<file path="config.mk">
export PLATFORM = asap7
export DESIGN_NAME = multicycle_ctrl_flat
export DESIGN_NICKNAME = d
export VERILOG_FILES = /design/src/rtl/multicycle_ctrl_if.sv /design/src/rtl/multicycle_ctrl.sv /design/src/flat_wrapper.sv
export SDC_FILE = /design/constraint.sdc
export NUM_CORES = 1
export LEC_CHECK = 0
export BUFFER_PORTS_ARGS = -buffer_cell BUFx2_ASAP7_75t_R
export CORE_MARGIN = 1.5
export CORE_UTILIZATION = 48
export CORNER = BC
export DETAILED_ROUTE_END_ITERATION = 12
export PLACE_DENSITY = 0.8
export SLEW_MARGIN = 20
export SYNTH_ARGS = -nofsm -noshare
export SYNTH_HDL_FRONTEND = slang
export SYNTH_SLANG_ARGS = --single-unit
</file>
<file path="constraint.sdc">
# times in ps, capacitances in fF
create_clock -name clk -period 220 [get_ports clk]
set_input_delay 11 -clock clk [delete_from_list [all_inputs] [get_ports clk]]
set_output_delay 11 -clock clk [all_outputs]
set_load 3 [all_outputs]
</file>
<file path="src/rtl/multicycle_ctrl_if.sv">
// Control bundle between the multicycle LEGv8 main FSM and its datapath.
// The master side is the controller; the slave side is the datapath/memory.
interface multicycle_ctrl_if;
    logic [10:0] op;
    logic        zero;
    logic        memready;
    logic        irwrite;
    logic        pcwrite;
    logic        iord;
    logic        memread;
    logic        memwrite;
    logic        regwrite;
    logic        memtoreg;
    logic        reg2loc;
    logic [1:0]  alusrca;
    logic [1:0]  alusrcb;
    logic [1:0]  aluop;
    logic        pcsrc;
    logic        illegal;

    modport master (
        input  op, zero, memready,
        output irwrite, pcwrite, iord, memread, memwrite, regwrite, memtoreg,
               reg2loc, alusrca, alusrcb, aluop, pcsrc, illegal
    );

    modport slave (
        output op, zero, memready,
        input  irwrite, pcwrite, iord, memread, memwrite, regwrite, memtoreg,
               reg2loc, alusrca, alusrcb, aluop, pcsrc, illegal
    );
endinterface

</file>
<file path="src/rtl/multicycle_ctrl.sv">
// Main control FSM for the multicycle LEGv8 datapath: fetch/decode/execute/
// memory/writeback sequencing with stalls on the memory ready handshake.
module multicycle_ctrl (
    input  logic                clk,
    input  logic                reset,
    multicycle_ctrl_if.master   bus
);
    typedef enum logic [3:0] {
        FETCH, DECODE, MEMADR, MEMRD, MEMWB, MEMWR, EXECR, ALUWB, CBZ, UNCOND
    } state_t;

    state_t state;

    logic is_ldur, is_stur, is_cbz, is_b, is_rtype;
    assign is_ldur  = (bus.op == 11'b11111000010);
    assign is_stur  = (bus.op == 11'b11111000000);
    assign is_cbz   = (bus.op[10:3] == 8'b10110100);
    assign is_b     = (bus.op[10:5] == 6'b000101);
    assign is_rtype = (bus.op == 11'b10001011000) || (bus.op == 11'b11001011000) ||
                      (bus.op == 11'b10001010000) || (bus.op == 11'b10101010000);

    always_ff @(posedge clk or posedge reset) begin
        if (reset) begin
            state <= FETCH;
        end else begin
            case (state)
                FETCH:  if (bus.memready) state <= DECODE;
                DECODE: begin
                    if (is_ldur || is_stur) state <= MEMADR;
                    else if (is_rtype)      state <= EXECR;
                    else if (is_cbz)        state <= CBZ;
                    else if (is_b)          state <= UNCOND;
                    else                    state <= FETCH;
                end
                MEMADR: state <= is_ldur ? MEMRD : MEMWR;
                MEMRD:  if (bus.memready) state <= MEMWB;
                MEMWR:  if (bus.memready) state <= FETCH;
                EXECR:  state <= ALUWB;
                default: state <= FETCH;
            endcase
        end
    end

    logic       irwrite, pcwrite, iord, memread, memwrite, regwrite;
    logic       memtoreg, reg2loc, pcsrc, illegal;
    logic [1:0] alusrca, alusrcb, aluop;

    // Reset gates the decode so a store or PC update is killed in the very
    // cycle reset rises, not one edge later.
    always_comb begin
        irwrite  = 1'b0;
        pcwrite  = 1'b0;
        iord     = 1'b0;
        memread  = 1'b0;
        memwrite = 1'b0;
        regwrite = 1'b0;
        memtoreg = 1'b0;
        reg2loc  = 1'b0;
        alusrca  = 2'b00;
        alusrcb  = 2'b00;
        aluop    = 2'b00;
        pcsrc    = 1'b0;
        illegal  = 1'b0;
        if (!reset) begin
            case (state)
                FETCH: begin
                    memread = 1'b1;
                    alusrcb = 2'b01;
                    irwrite = bus.memready;
                    pcwrite = bus.memready;
                end
                DECODE: begin
                    alusrca = 2'b10;
                    alusrcb = 2'b11;
                    illegal = !(is_ldur || is_stur || is_rtype || is_cbz || is_b);
                end
                MEMADR: begin
                    alusrca = 2'b01;
                    alusrcb = 2'b10;
                end
                MEMRD: begin
                    iord    = 1'b1;
                    memread = 1'b1;
                end
                MEMWB: begin
                    regwrite = 1'b1;
                    memtoreg = 1'b1;
                end
                MEMWR: begin
                    iord     = 1'b1;
                    memwrite = 1'b1;
                    reg2loc  = 1'b1;
                end
                EXECR: begin
                    alusrca = 2'b01;
                    aluop   = 2'b10;
                end
                ALUWB: regwrite = 1'b1;
                CBZ: begin
                    alusrca = 2'b01;
                    aluop   = 2'b01;
                    reg2loc = 1'b1;
                    pcsrc   = 1'b1;
                    pcwrite = bus.zero;
                end
                UNCOND: begin
                    pcsrc   = 1'b1;
                    pcwrite = 1'b1;
                end
                default: ;
            endcase
        end
    end

    assign bus.irwrite  = irwrite;
    assign bus.pcwrite  = pcwrite;
    assign bus.iord     = iord;
    assign bus.memread  = memread;
    assign bus.memwrite = memwrite;
    assign bus.regwrite = regwrite;
    assign bus.memtoreg = memtoreg;
    assign bus.reg2loc  = reg2loc;
    assign bus.alusrca  = alusrca;
    assign bus.alusrcb  = alusrcb;
    assign bus.aluop    = aluop;
    assign bus.pcsrc    = pcsrc;
    assign bus.illegal  = illegal;
endmodule

</file>
<file path="src/flat_wrapper.sv">
// flat-port wrapper written by rule: the top's interface ports become plain ports
module multicycle_ctrl_flat 
  (clk, reset, bus_op, bus_zero, bus_memready, bus_irwrite, bus_pcwrite, bus_iord, bus_memread, bus_memwrite, bus_regwrite, bus_memtoreg, bus_reg2loc, bus_alusrca, bus_alusrcb, bus_aluop, bus_pcsrc, bus_illegal);
  multicycle_ctrl_if bus_i ();
  input  logic clk;
  input  logic reset;
  input wire logic [$bits(bus_i.op)-1:0] bus_op;
  input wire logic [$bits(bus_i.zero)-1:0] bus_zero;
  input wire logic [$bits(bus_i.memready)-1:0] bus_memready;
  output wire logic [$bits(bus_i.irwrite)-1:0] bus_irwrite;
  output wire logic [$bits(bus_i.pcwrite)-1:0] bus_pcwrite;
  output wire logic [$bits(bus_i.iord)-1:0] bus_iord;
  output wire logic [$bits(bus_i.memread)-1:0] bus_memread;
  output wire logic [$bits(bus_i.memwrite)-1:0] bus_memwrite;
  output wire logic [$bits(bus_i.regwrite)-1:0] bus_regwrite;
  output wire logic [$bits(bus_i.memtoreg)-1:0] bus_memtoreg;
  output wire logic [$bits(bus_i.reg2loc)-1:0] bus_reg2loc;
  output wire logic [$bits(bus_i.alusrca)-1:0] bus_alusrca;
  output wire logic [$bits(bus_i.alusrcb)-1:0] bus_alusrcb;
  output wire logic [$bits(bus_i.aluop)-1:0] bus_aluop;
  output wire logic [$bits(bus_i.pcsrc)-1:0] bus_pcsrc;
  output wire logic [$bits(bus_i.illegal)-1:0] bus_illegal;
  assign bus_i.op = bus_op;
  assign bus_i.zero = bus_zero;
  assign bus_i.memready = bus_memready;
  assign bus_irwrite = bus_i.irwrite;
  assign bus_pcwrite = bus_i.pcwrite;
  assign bus_iord = bus_i.iord;
  assign bus_memread = bus_i.memread;
  assign bus_memwrite = bus_i.memwrite;
  assign bus_regwrite = bus_i.regwrite;
  assign bus_memtoreg = bus_i.memtoreg;
  assign bus_reg2loc = bus_i.reg2loc;
  assign bus_alusrca = bus_i.alusrca;
  assign bus_alusrcb = bus_i.alusrcb;
  assign bus_aluop = bus_i.aluop;
  assign bus_pcsrc = bus_i.pcsrc;
  assign bus_illegal = bus_i.illegal;
  multicycle_ctrl u_core (.clk(clk), .reset(reset), .bus(bus_i));
endmodule
</file>
==> results of run 1 <==
cells in the final DEF (no fill, tap or decap), drive strengths merged:
master	n
OA21	4
DFFASRHQN	4
AND2	9
OR3	6
AO21	2
XOR2	1
BUF	37
AND4	6
OR4	2
OA31	2
AND5	2
OAI21	1
NOR2	2
AOI21	1
OA211	1
NAND2	5
XNOR2	1
OR5	1
AOI211	2
OR2	2
INV	19
AO32	1
AND3	8
TIEHI	4
power by group through the flow:
stage	Combinational (W)	Sequential [W]	Clock, W
6_report	0.000260	0.0000496	0.0000292
5_1_grt	0.000270	0.0000505	0.0000309
2_1_floorplan	0.000232	0.0000481	0
4_1_cts	0.000261	0.0000498	0.0000291
3_3_place_gp	0.000258	0.0000499	0
3_5_place_dp	0.000260	0.0000501	0
metrics by stage:
stage	instances	worst slack, ps	util	area, sq um	power (W)
finish	153	16.6	0.701	12.4	0.000338
global route	153	9.00	0.701	12.4	0.000351
global placement	149	47.9	0.685	12.1	0.000308
floorplan	91	47.6	-	9.54	0.000280
CTS	153	16.4	0.701	12.4	0.000340
detailed placement	149	45.3	0.685	12.1	0.000310
logic make-up after synthesis:
group,share of synthesized area
simple gates,0.433
flops,0.161
compound gates,0.195
xor+xnor,0.0357
other cells,0.00465
buf+inv,0.171
cell type report:
cell class                 instances  area (sq um)  share of cell area
clock buffer                       3         0.219              0.0176
inverter                          19         0.875              0.0704
tie                                4         0.175              0.0141
sequential                         4          1.52               0.122
timing repair buffer              34          2.52               0.203
multi-input combinational         59          6.24               0.502
tap                               30         0.875              0.0704
worst paths after layout:
path	to	slack, ps	cells past startpoint
max reg2reg	u_core.state[1]$_DFFE_PP0P_	46	5
min	u_core.state[3]$_DFFE_PP0P_	9	3
min reg2reg	u_core.state[3]$_DFFE_PP0P_	63	1
max	bus_reg2loc	17	5
max in group asynchronous	u_core.state[1]$_DFFE_PP0P_	199	3
min in group clk	u_core.state[3]$_DFFE_PP0P_	24	4
per-layer routing:
metal	GRT usage	share of wire	vias to the layer above
M5	0.0382	0.094	0
M4	0.0101	0.076	25
M3	0.105	0.50	47
M1	-	-	365
M7	0	0	-
M6	0	0	0
M2	0.0924	0.32	452
worst register-to-register path: stages (launching register included):
cell	delay [ps]
DFFASRHQNx1_ASAP7_75t_R	55
XNOR2x1_ASAP7_75t_R	25
AND2x2_ASAP7_75t_R	18
OA211x2_ASAP7_75t_R	29
NAND2x1_ASAP7_75t_R	11
OA31x2_ASAP7_75t_R	22
==> implementation parameters, run 1 <==
Parameter                              Value

Worst setup path
  Crit path kind    reg -> out
  Cell-by-cell listing of the critical path    INVx1, AND4x2, AND2x2, OR2x2, BUFx2
  Launch point of the worst reg-to-reg path    u_core.state[0]$_DFFE_PP0P_
  Crit path launch type    flip-flop
  Crit-path slowest cell    DFFASRHQNx1_ASAP7_75t_R
  Largest stage delay, worst path    62 ps
  Kind of end point of the critical path    primary output
  Data arrival time of the worst path    192 ps
  Critical-path maximum fanout    10
  CP bufs+invs    2
  WP data required    209 ps
  Critical path origin    u_core.state[3]$_DFFE_PP0P_
  Largest delay contributor family on the critical path    simple AND/OR/NAND/NOR gates

Power and ir drop
  Net switching power    0.000154 W
  Power Dens Cells    27200 nW/um^2
  Static leakage    7.43 nW
  Switching share of total power    0.455
  Internal Dissipation    0.000184 W
  Proportion of power drawn by combinational gates    0.767
  Sequential share of power    0.147
  Maximum vdd drop    9.35 mV
  Part of the total power dissipated in the clock network    0.086

Worst hold path
  Hold WC Path Type    in -> async

Cells and area
  Net count, final    140
  Diodes inserted    0
  Synthesis-to-finish area growth    32.1%
  Largest regs    u_core.state (4)
  Largest register by flop count    u_core.state
  Number of inserted filler cells in the final layout    112
  Fraction of layout cells with a size suffix above 1    0.504
  Largest register FFs    4

STA
  Minimum clock period after layout    203 ps
  Setup_tns    0 ps
  Final number of hold-violating endpoints    0
  Final hold slack    9.02 ps
  Headroom to the max-slew limit    0.824
  Max Clock Freq    4.92 GHz
  Final count of negative-setup-slack endpoints    0
  Final worst clock skew    1.34 ps
  Period Utilization, post-route    0.925
  Setup repair after global routing missed its margin    false
  Slew @ Worst Pin    56.3 ps
  Max Transition Viols Final    0

Synthesis
  Fraction of registers with async set/reset    1.00
  Top-area cell type share of the netlist area    0.161
  Sequential fraction of the synthesis area    0.161
  Library cell occupying the most area in the post-synthesis netlist    DFFASRHQNx1_ASAP7_75t_R
  Number of register bits inferred by synthesis    4
  Yosys synthesis warning count    1
  Dominant synthesized flop cell    DFFASRHQNx1_ASAP7_75t_R
  Post-synthesis instance total    88
  Mean Syn Cell Area    0.107 sq um
  Netlist Area Pre-Place    9.40 sq um
  Most instantiated library cell after synthesis    INVx1_ASAP7_75t_R
  Top post-synthesis cells by area    DFFASRHQNx1_ASAP7_75t_R (16%), AND2x2_ASAP7_75t_R (8.4%), INVx1_ASAP7_75t_R (8.4%), BUFx6f_ASAP7_75t_R (7.8%), AND3x1_ASAP7_75t_R (6.5%)
  List of most frequent post-synthesis cells    INVx1_ASAP7_75t_R (18), AND2x2_ASAP7_75t_R (9), AND3x1_ASAP7_75t_R (7)
  Library cells used by synthesis    29

Placed design
  Routability cong.    0.496
  PortBufs    30
  Detailed placer's ending HPWL    195 um

Die
  I/O pin total    31
  Std-Cell Core Area    17.7 sq um
  Die Span Y    7.43 um
  Num rows    15
  Starting density of the core    0.531
  Area of the die    55.1 sq um
  Die W    7.43 um

CTS
  Clock tree from TritonCTS    done
  CTS Buf Count    3
  Clock insertion delay at the later pin of the skew report    26 ps
  Reg clk slew, reported paths    8 ps
  Total setup buffers inserted after CTS    0
  Buffer cell driving the clock tree root    BUFx2_ASAP7_75t_R
  Maximum level of the CTS H-tree    1
  Buffers from clock root to sink, at most    2
  Resize count post-CTS    0
  CTS Hold Buffers Added    1
  Number of sinks driven by the clock tree    4

Detailed routing
  DR vias    889
  DR pass1 iterations    2
  WL M2    71 um
  DRT Wirelength    223 um
  Violation count after the first detailed-route iteration    23
  Post-detailed-route DRC marker count    0
  Detail-routed via count per cell    5.81
  Antenna-violating nets left    0
  M4 wirelength from detailed routing    17 um
  Per-cell routed wire length    1.46 um
  WL M3    112 um

GRT
  Number of global-route vias before repair    890
  Pin count of the biggest net entering global routing    13
  Overflow after GRT    0
  Wire length of the first global-routing pass    372 um
  Global-route total usage across every layer    0.0504

Job
  Number of max-cap violations    0

Status
  Outcome    completed
(Power assumes the default switching activity.)
==> run 2, diff against run 1 <==
CTS_BUF_LIST = BUFx16f_ASAP7_75t_R   (was not set)
==> run 2 against run 1 <==
  * Clock skew down 0.77 ps
  * Cell count did not move
  * Register-to-register slack hardly changed
  * Non-clock buffer count stayed put
  * Sequential share of layout area shrank 0.69 points
  * Die area unchanged
  * Fmax rose by 0.16%
==> implementation parameters, run 2 (synthesis results as in run 1) <==
Parameter                              Value

Die
  I/O pin total    31
  Die W    7.43 um
  Area of the die    55.1 sq um
  Std-Cell Core Area    17.7 sq um
  Num rows    15
  Die Span Y    7.43 um
  Starting density of the core    0.531

STA
  Minimum clock period after layout    203 ps
  Final number of hold-violating endpoints    0
  Max Clock Freq    4.92 GHz
  Max Transition Viols Final    0
  Slew @ Worst Pin    56.0 ps
  Final worst clock skew    0.574 ps
  Setup repair after global routing missed its margin    false
  Setup_tns    0 ps
  Final hold slack    8.90 ps
  Final count of negative-setup-slack endpoints    0
  Final critical-path setup slack    16.9 ps
  Period Utilization, post-route    0.923
  Headroom to the max-slew limit    0.825

Power and ir drop
  Power Dens Cells    34600 nW/um^2
  Sequential share of power    0.110
  Internal Dissipation    0.000290 W
  Switching share of total power    0.363
  Net switching power    0.000166 W
  Proportion of power drawn by combinational gates    0.571
  Part of the total power dissipated in the clock network    0.320
  Static leakage    8.27 nW
  Maximum vdd drop    11.5 mV

CTS
  Clock tree from TritonCTS    done
  Buffers from clock root to sink, at most    2
  Maximum level of the CTS H-tree    1
  CTS Buf Count    3
  Total setup buffers inserted after CTS    0
  Reg clk slew, reported paths    5 ps
  Buffer cell driving the clock tree root    BUFx16f_ASAP7_75t_R
  Number of sinks driven by the clock tree    4
  Clock insertion delay at the later pin of the skew report    26 ps

Worst setup path
  Crit path kind    reg -> out
  Crit path launch type    flip-flop
  Critical-path maximum fanout    10
  WP data required    209 ps
  Critical path origin    u_core.state[3]$_DFFE_PP0P_
  Worst Reg2Reg Path Length in Cells    5
  Launch point of the worst reg-to-reg path    u_core.state[0]$_DFFE_PP0P_
  Kind of end point of the critical path    primary output
  R2r endpoint    u_core.state[0]$_DFFE_PP0P_
  Flop-to-flop setup slack    45 ps
  Data arrival time of the worst path    192 ps

Cells and area
  Diodes inserted    0
  Fraction of layout cells with a size suffix above 1    0.504
  Net count, final    140
  Largest register FFs    4
  Final cell utilization of the core    0.743
  Commonest cells after routing, fill and taps aside    BUFx2_ASAP7_75t_R (31), INVx1_ASAP7_75t_R (18), AND2x2_ASAP7_75t_R (9)
  Largest regs    u_core.state (4)
  Largest register by flop count    u_core.state
  Synthesis-to-finish area growth    40.0%
  Leading cell type in the layout, fill and taps excluded    BUFx2_ASAP7_75t_R

Status
  Outcome    completed

Placed design
  Place WS    45.3 ps
  Detailed placer's ending HPWL    195 um
  Routability cong.    0.496
  PortBufs    30

Detailed routing
  DRT Wirelength    231 um
  Per-cell routed wire length    1.51 um
  DR vias    901
  Antenna-violating nets left    0
  DR pass1 iterations    3
  Detail-routed via count per cell    5.89
  WL M2    73 um
  Violation count after the first detailed-route iteration    25
  Post-detailed-route DRC marker count    0
  M4 wirelength from detailed routing    19 um
  WL M3    116 um

GRT
  Wire length of the first global-routing pass    385 um
  Number of global-route vias before repair    901
  Overflow after GRT    0
  Pin count of the biggest net entering global routing    13
  Global-route total usage across every layer    0.0529

Job
  Number of max-cap violations    0

Worst hold path
  Hold WC Path Type    in -> async
-- run 2: power groups by stage --
| stage | Sequential [W] | Clock (W) | Combinational, W |
|---|---|---|---|
| floorplan | 0.0000481 | 0 | 0.000232 |
| global placement | 0.0000499 | 0 | 0.000258 |
| detailed placement | 0.0000501 | 0 | 0.000260 |
| CTS | 0.0000502 | 0.000146 | 0.000262 |
| global route | 0.0000511 | 0.000149 | 0.000271 |
| finish | 0.0000499 | 0.000146 | 0.000260 |
-- run 2: area by class of cell --
cell class	instances	area, sq um
multi-input cells	59	6.24
well taps	30	0.875
repair buffers	34	2.52
fillers	111	4.55
flip-flops and latches	4	1.52
clock buffers	3	0.962
inverters	19	0.875
tie cells	4	0.175
-- run 2: through the flow --
step           cell area (sq um)  instances  total power [W]
6_report                    13.2        153         0.000456
4_1_cts                     13.2        153         0.000458
3_3_place_gp                12.1        149         0.000308
5_1_grt                     13.2        153         0.000471
3_5_place_dp                12.1        149         0.000310
2_1_floorplan               9.54         91         0.000280
-- run 2: what timing repair did --
action / 4_1_cts / 5_1_grt
hold buffers: 1 / 0
endpoints found under the hold margin: 4 / 0
resized for setup: 0 / 0
-- run 2: worst max-delay path, stage by stage, from the launching register on --
cell                     delay (ps)
DFFASRHQNx1_ASAP7_75t_R          61
INVx1_ASAP7_75t_R                24
AND4x2_ASAP7_75t_R               33
AND2x2_ASAP7_75t_R               18
OR2x2_ASAP7_75t_R                14
BUFx2_ASAP7_75t_R                16
-- run 2: how the worst max path moves through the flow --
stage,end,slack (ps),depth (start not counted)
after global routing,bus_reg2loc,10,5
after floorplan,u_core.state[0]$_DFFE_PP0P_,48,7
final,bus_reg2loc,17,5
after global placement,u_core.state[0]$_DFFE_PP0P_,48,5
after CTS,bus_reg2loc,17,5
after detailed placement,bus_reg2loc,45,5
-- run 2: routing by layer --
metal  track usage  share of wire
M5          0.0360          0.091
M2          0.0975           0.32
M6               0              0
M3           0.109           0.50
M7               0              0
M4          0.0152          0.082
==> run 3, diff against run 2 <==
ABC_AREA = 1   (was not set)
CORE_ASPECT_RATIO = 0.75   (was not set)
CORE_UTILIZATION = 51   (was 48)
PLACE_DENSITY = 0.81   (was 0.8)
==> run 3 against run 2 <==
  * Clock-buffer cell count unchanged
  * Combinational power down 12%
  * Sequential share of layout area is 1.9 points lower
  * Total power is 6.9% lower
  * Highest routed layer is now M6
==> implementation parameters, run 3 <==
Parameter                              Value

Placed design
  Placed standard-cell area    14.7 sq um
  Number of instances in the placed design    171
  Detailed placer's ending HPWL    245 um
  PortBufs    30
  Routability cong.    0.489

Detailed routing
  Antenna-violating nets left    0
  DR vias    1082
  Per-cell routed wire length    1.76 um
  DRT Wirelength    308 um
  Post-detailed-route DRC marker count    0
  Detail-routed via count per cell    6.18
  DR pass1 iterations    2
  Violation count after the first detailed-route iteration    12

Worst hold path
  Worst min-delay path startpoint    bus_memready
  Hold WC Path Type    in -> reg
  Worst hold path stage count    3
  Worst hold endpoint    u_core.state[0]$_DFFE_PP0P_

Cells and area
  Synthesis-to-finish area growth    32.8%
  Area of combinational cells with multiple inputs    8.78 sq um
  Largest register FFs    4
  Area taken by flip-flops and latches    1.52 sq um
  Commonest cells after routing, fill and taps aside    BUFx2_ASAP7_75t_R (31), NOR2x1_ASAP7_75t_R (26), INVx1_ASAP7_75t_R (18)
  Leading cell type in the layout, fill and taps excluded    BUFx2_ASAP7_75t_R
  Final cell count without fillers    175
  Net count, final    164
  Number of inserted filler cells in the final layout    102
  Largest register by flop count    u_core.state
  Final instance area    15.7 sq um
  Fraction of layout cells with a size suffix above 1    0.395
  Largest regs    u_core.state (4)
  Diodes inserted    0

Synthesis
  List of most frequent post-synthesis cells    NOR2x1_ASAP7_75t_R (26), INVx1_ASAP7_75t_R (18), NAND2x1_ASAP7_75t_R (9)
  Dominant synthesized flop cell    DFFASRHQNx1_ASAP7_75t_R
  Fraction of registers with async set/reset    1.00
  Post-synthesis share of cell area spent on and, or, nand and nor gates    0.564
  Main combinational cell family by area after synthesis    simple AND/OR/NAND/NOR gates
  Top-area cell type share of the netlist area    0.192
  Netlist Area Pre-Place    11.8 sq um
  Fraction of the mapped netlist area in adder cells    0
  Top post-synthesis cells by area    NOR2x1_ASAP7_75t_R (19%), DFFASRHQNx1_ASAP7_75t_R (13%), AOI21x1_ASAP7_75t_R (6.9%), NAND3x1_ASAP7_75t_R (6.8%), INVx1_ASAP7_75t_R (6.7%)
  Yosys synthesis warning count    1
  Sequential fraction of the synthesis area    0.128
  Library cell occupying the most area in the post-synthesis netlist    NOR2x1_ASAP7_75t_R
  Number of register bits inferred by synthesis    4
  Library cells used by synthesis    29
  XOR/XNOR share of the synthesized area    0.0136
  Most instantiated library cell after synthesis    NOR2x1_ASAP7_75t_R
  Post-synthesis instance total    112
  Synthesized-area fraction occupied by ao, oa, aoi and oai cells    0.165
  Mean Syn Cell Area    0.106 sq um

Worst setup path
  Launch point of the worst reg-to-reg path    u_core.state[0]$_DFFE_PP0P_
  Kind of end point of the critical path    primary output
  R2r endpoint    u_core.state[2]$_DFFE_PP0P_
  Largest delay contributor family on the critical path    simple AND/OR/NAND/NOR gates
  CP bufs+invs    2
  Flop-to-flop setup slack    47 ps
  CP dominant cell by count    NAND2x2_ASAP7_75t_R
  Largest stage delay, worst path    61 ps
  Path length in cells of the critical path    7
  Cell-by-cell listing of the critical path    NAND2x2, INVx4, NAND2x2, NOR2x2, NAND3x1, NOR2x1, BUFx2
  Data arrival time of the worst path    195 ps
  Crit path launch type    flip-flop
  Crit-path slowest cell    DFFASRHQNx1_ASAP7_75t_R
  WP data required    209 ps
  Critical path origin    u_core.state[2]$_DFFE_PP0P_
  Critical-path maximum fanout    6
  Crit path kind    reg -> out
  Worst Reg2Reg Path Length in Cells    6

STA
  Period Utilization, post-route    0.935
  Setup repair after global routing missed its margin    false
  Final worst clock skew    0.754 ps
  Max Transition Viols Final    0
  Final number of hold-violating endpoints    0
  Max Clock Freq    4.86 GHz
  Slew @ Worst Pin    72.9 ps
  Setup_tns    0 ps
  Minimum clock period after layout    206 ps
  Final hold slack    7.00 ps
  Headroom to the max-slew limit    0.772
  Final count of negative-setup-slack endpoints    0

CTS
  CTS Hold Buffers Added    1
  Clock insertion delay at the later pin of the skew report    27 ps
  Total setup buffers inserted after CTS    0
  Reg clk slew, reported paths    5 ps
  Buffers from clock root to sink, at most    2
  Maximum level of the CTS H-tree    1
  Clock tree from TritonCTS    done
  Resize count post-CTS    0
  Buffer cell driving the clock tree root    BUFx16f_ASAP7_75t_R
  CTS Buf Count    3
  Number of sinks driven by the clock tree    4

GRT
  Number of global-route vias before repair    1072
  Pin count of the biggest net entering global routing    12
  Overflow after GRT    0
  Wire length of the first global-routing pass    490 um
  Global-route total usage across every layer    0.0641

Power and ir drop
  Static leakage    9.61 nW
  Maximum vdd drop    13.4 mV
  Power Dens Cells    27000 nW/um^2

Die
  Die W    8.56 um
  I/O pin total    31
  Std-Cell Core Area    20.8 sq um
  Num rows    14
  Die Span Y    7.17 um
  Starting density of the core    0.568
  Area of the die    61.4 sq um

Status
  Outcome    completed

Job
  Number of max-cap violations    0
-- run 3: cell count changes after synthesis, moves of 4 or more --
cell / delta
NOR2x1_ASAP7_75t_R: +24
OR3x1_ASAP7_75t_R: -5
NAND3x1_ASAP7_75t_R: +5
OA21x2_ASAP7_75t_R: -4
AND2x2_ASAP7_75t_R: -5
AOI21x1_ASAP7_75t_R: +6
NAND2x1_ASAP7_75t_R: +4
-- run 3: final cells by class --
type / count / share of cell area
clock buffers: 3 / 0.0613
repair buffers: 32 / 0.149
well taps: 28 / 0.0520
multi-input cells: 82 / 0.559
tie cells: 4 / 0.0111
flip-flops and latches: 4 / 0.0966
inverters: 22 / 0.0706
-- run 3: worst reg2reg max path, stage delays in order (launching register included) --
cell	delay [ps]
DFFASRHQNx1_ASAP7_75t_R	57
BUFx3_ASAP7_75t_R	25
NOR2x1_ASAP7_75t_R	16
AOI22x1_ASAP7_75t_R	19
AOI21x1_ASAP7_75t_R	20
NOR2x1_ASAP7_75t_R	12
AOI21x1_ASAP7_75t_R	9
-- run 3: metrics by stage --
step                utilization  setup WS [ps]  power (W)
finish                    0.754           14.3   0.000424
global route              0.754           5.40   0.000437
CTS                       0.754           13.1   0.000426
detailed placement        0.704           43.2   0.000276
global placement          0.704           46.5   0.000273
floorplan                     -           59.1   0.000232
-- run 3: worst max-delay path by stage --
stage,to
finish,bus_illegal
global placement,bus_illegal
global route,bus_illegal
CTS,bus_illegal
detailed placement,bus_illegal
floorplan,bus_illegal
-- run 3: per-layer routing --
metal / vias up / routed length (um) / global-route usage
M2: 565 / 104 / 0.125
M3: 69 / 146 / 0.127
M5: 2 / 25 / 0.0342
M6: 0 / 1 / 0
M4: 29 / 31 / 0.0272
M1: 417 / - / -
M7: - / 0 / 0
-- run 3: power breakdown --
part	internal [W]	total, W	switching, W	leakage, nW
Sequential	0.0000310	0.0000482	0.0000173	0.424
Combinational	0.0000850	0.000229	0.000144	8.21
Clock	0.000124	0.000147	0.0000234	0.978
Total	0.000239	0.000424	0.000185	9.61
-- run 3: cells by family after synthesis --
logic type | Yosys count
and+or+nand+nor | 64
buffers and inverters | 25
AOI/OAI and AO/OA | 17
DFF | 4
xor gates and xnor gates | 1
other | 1
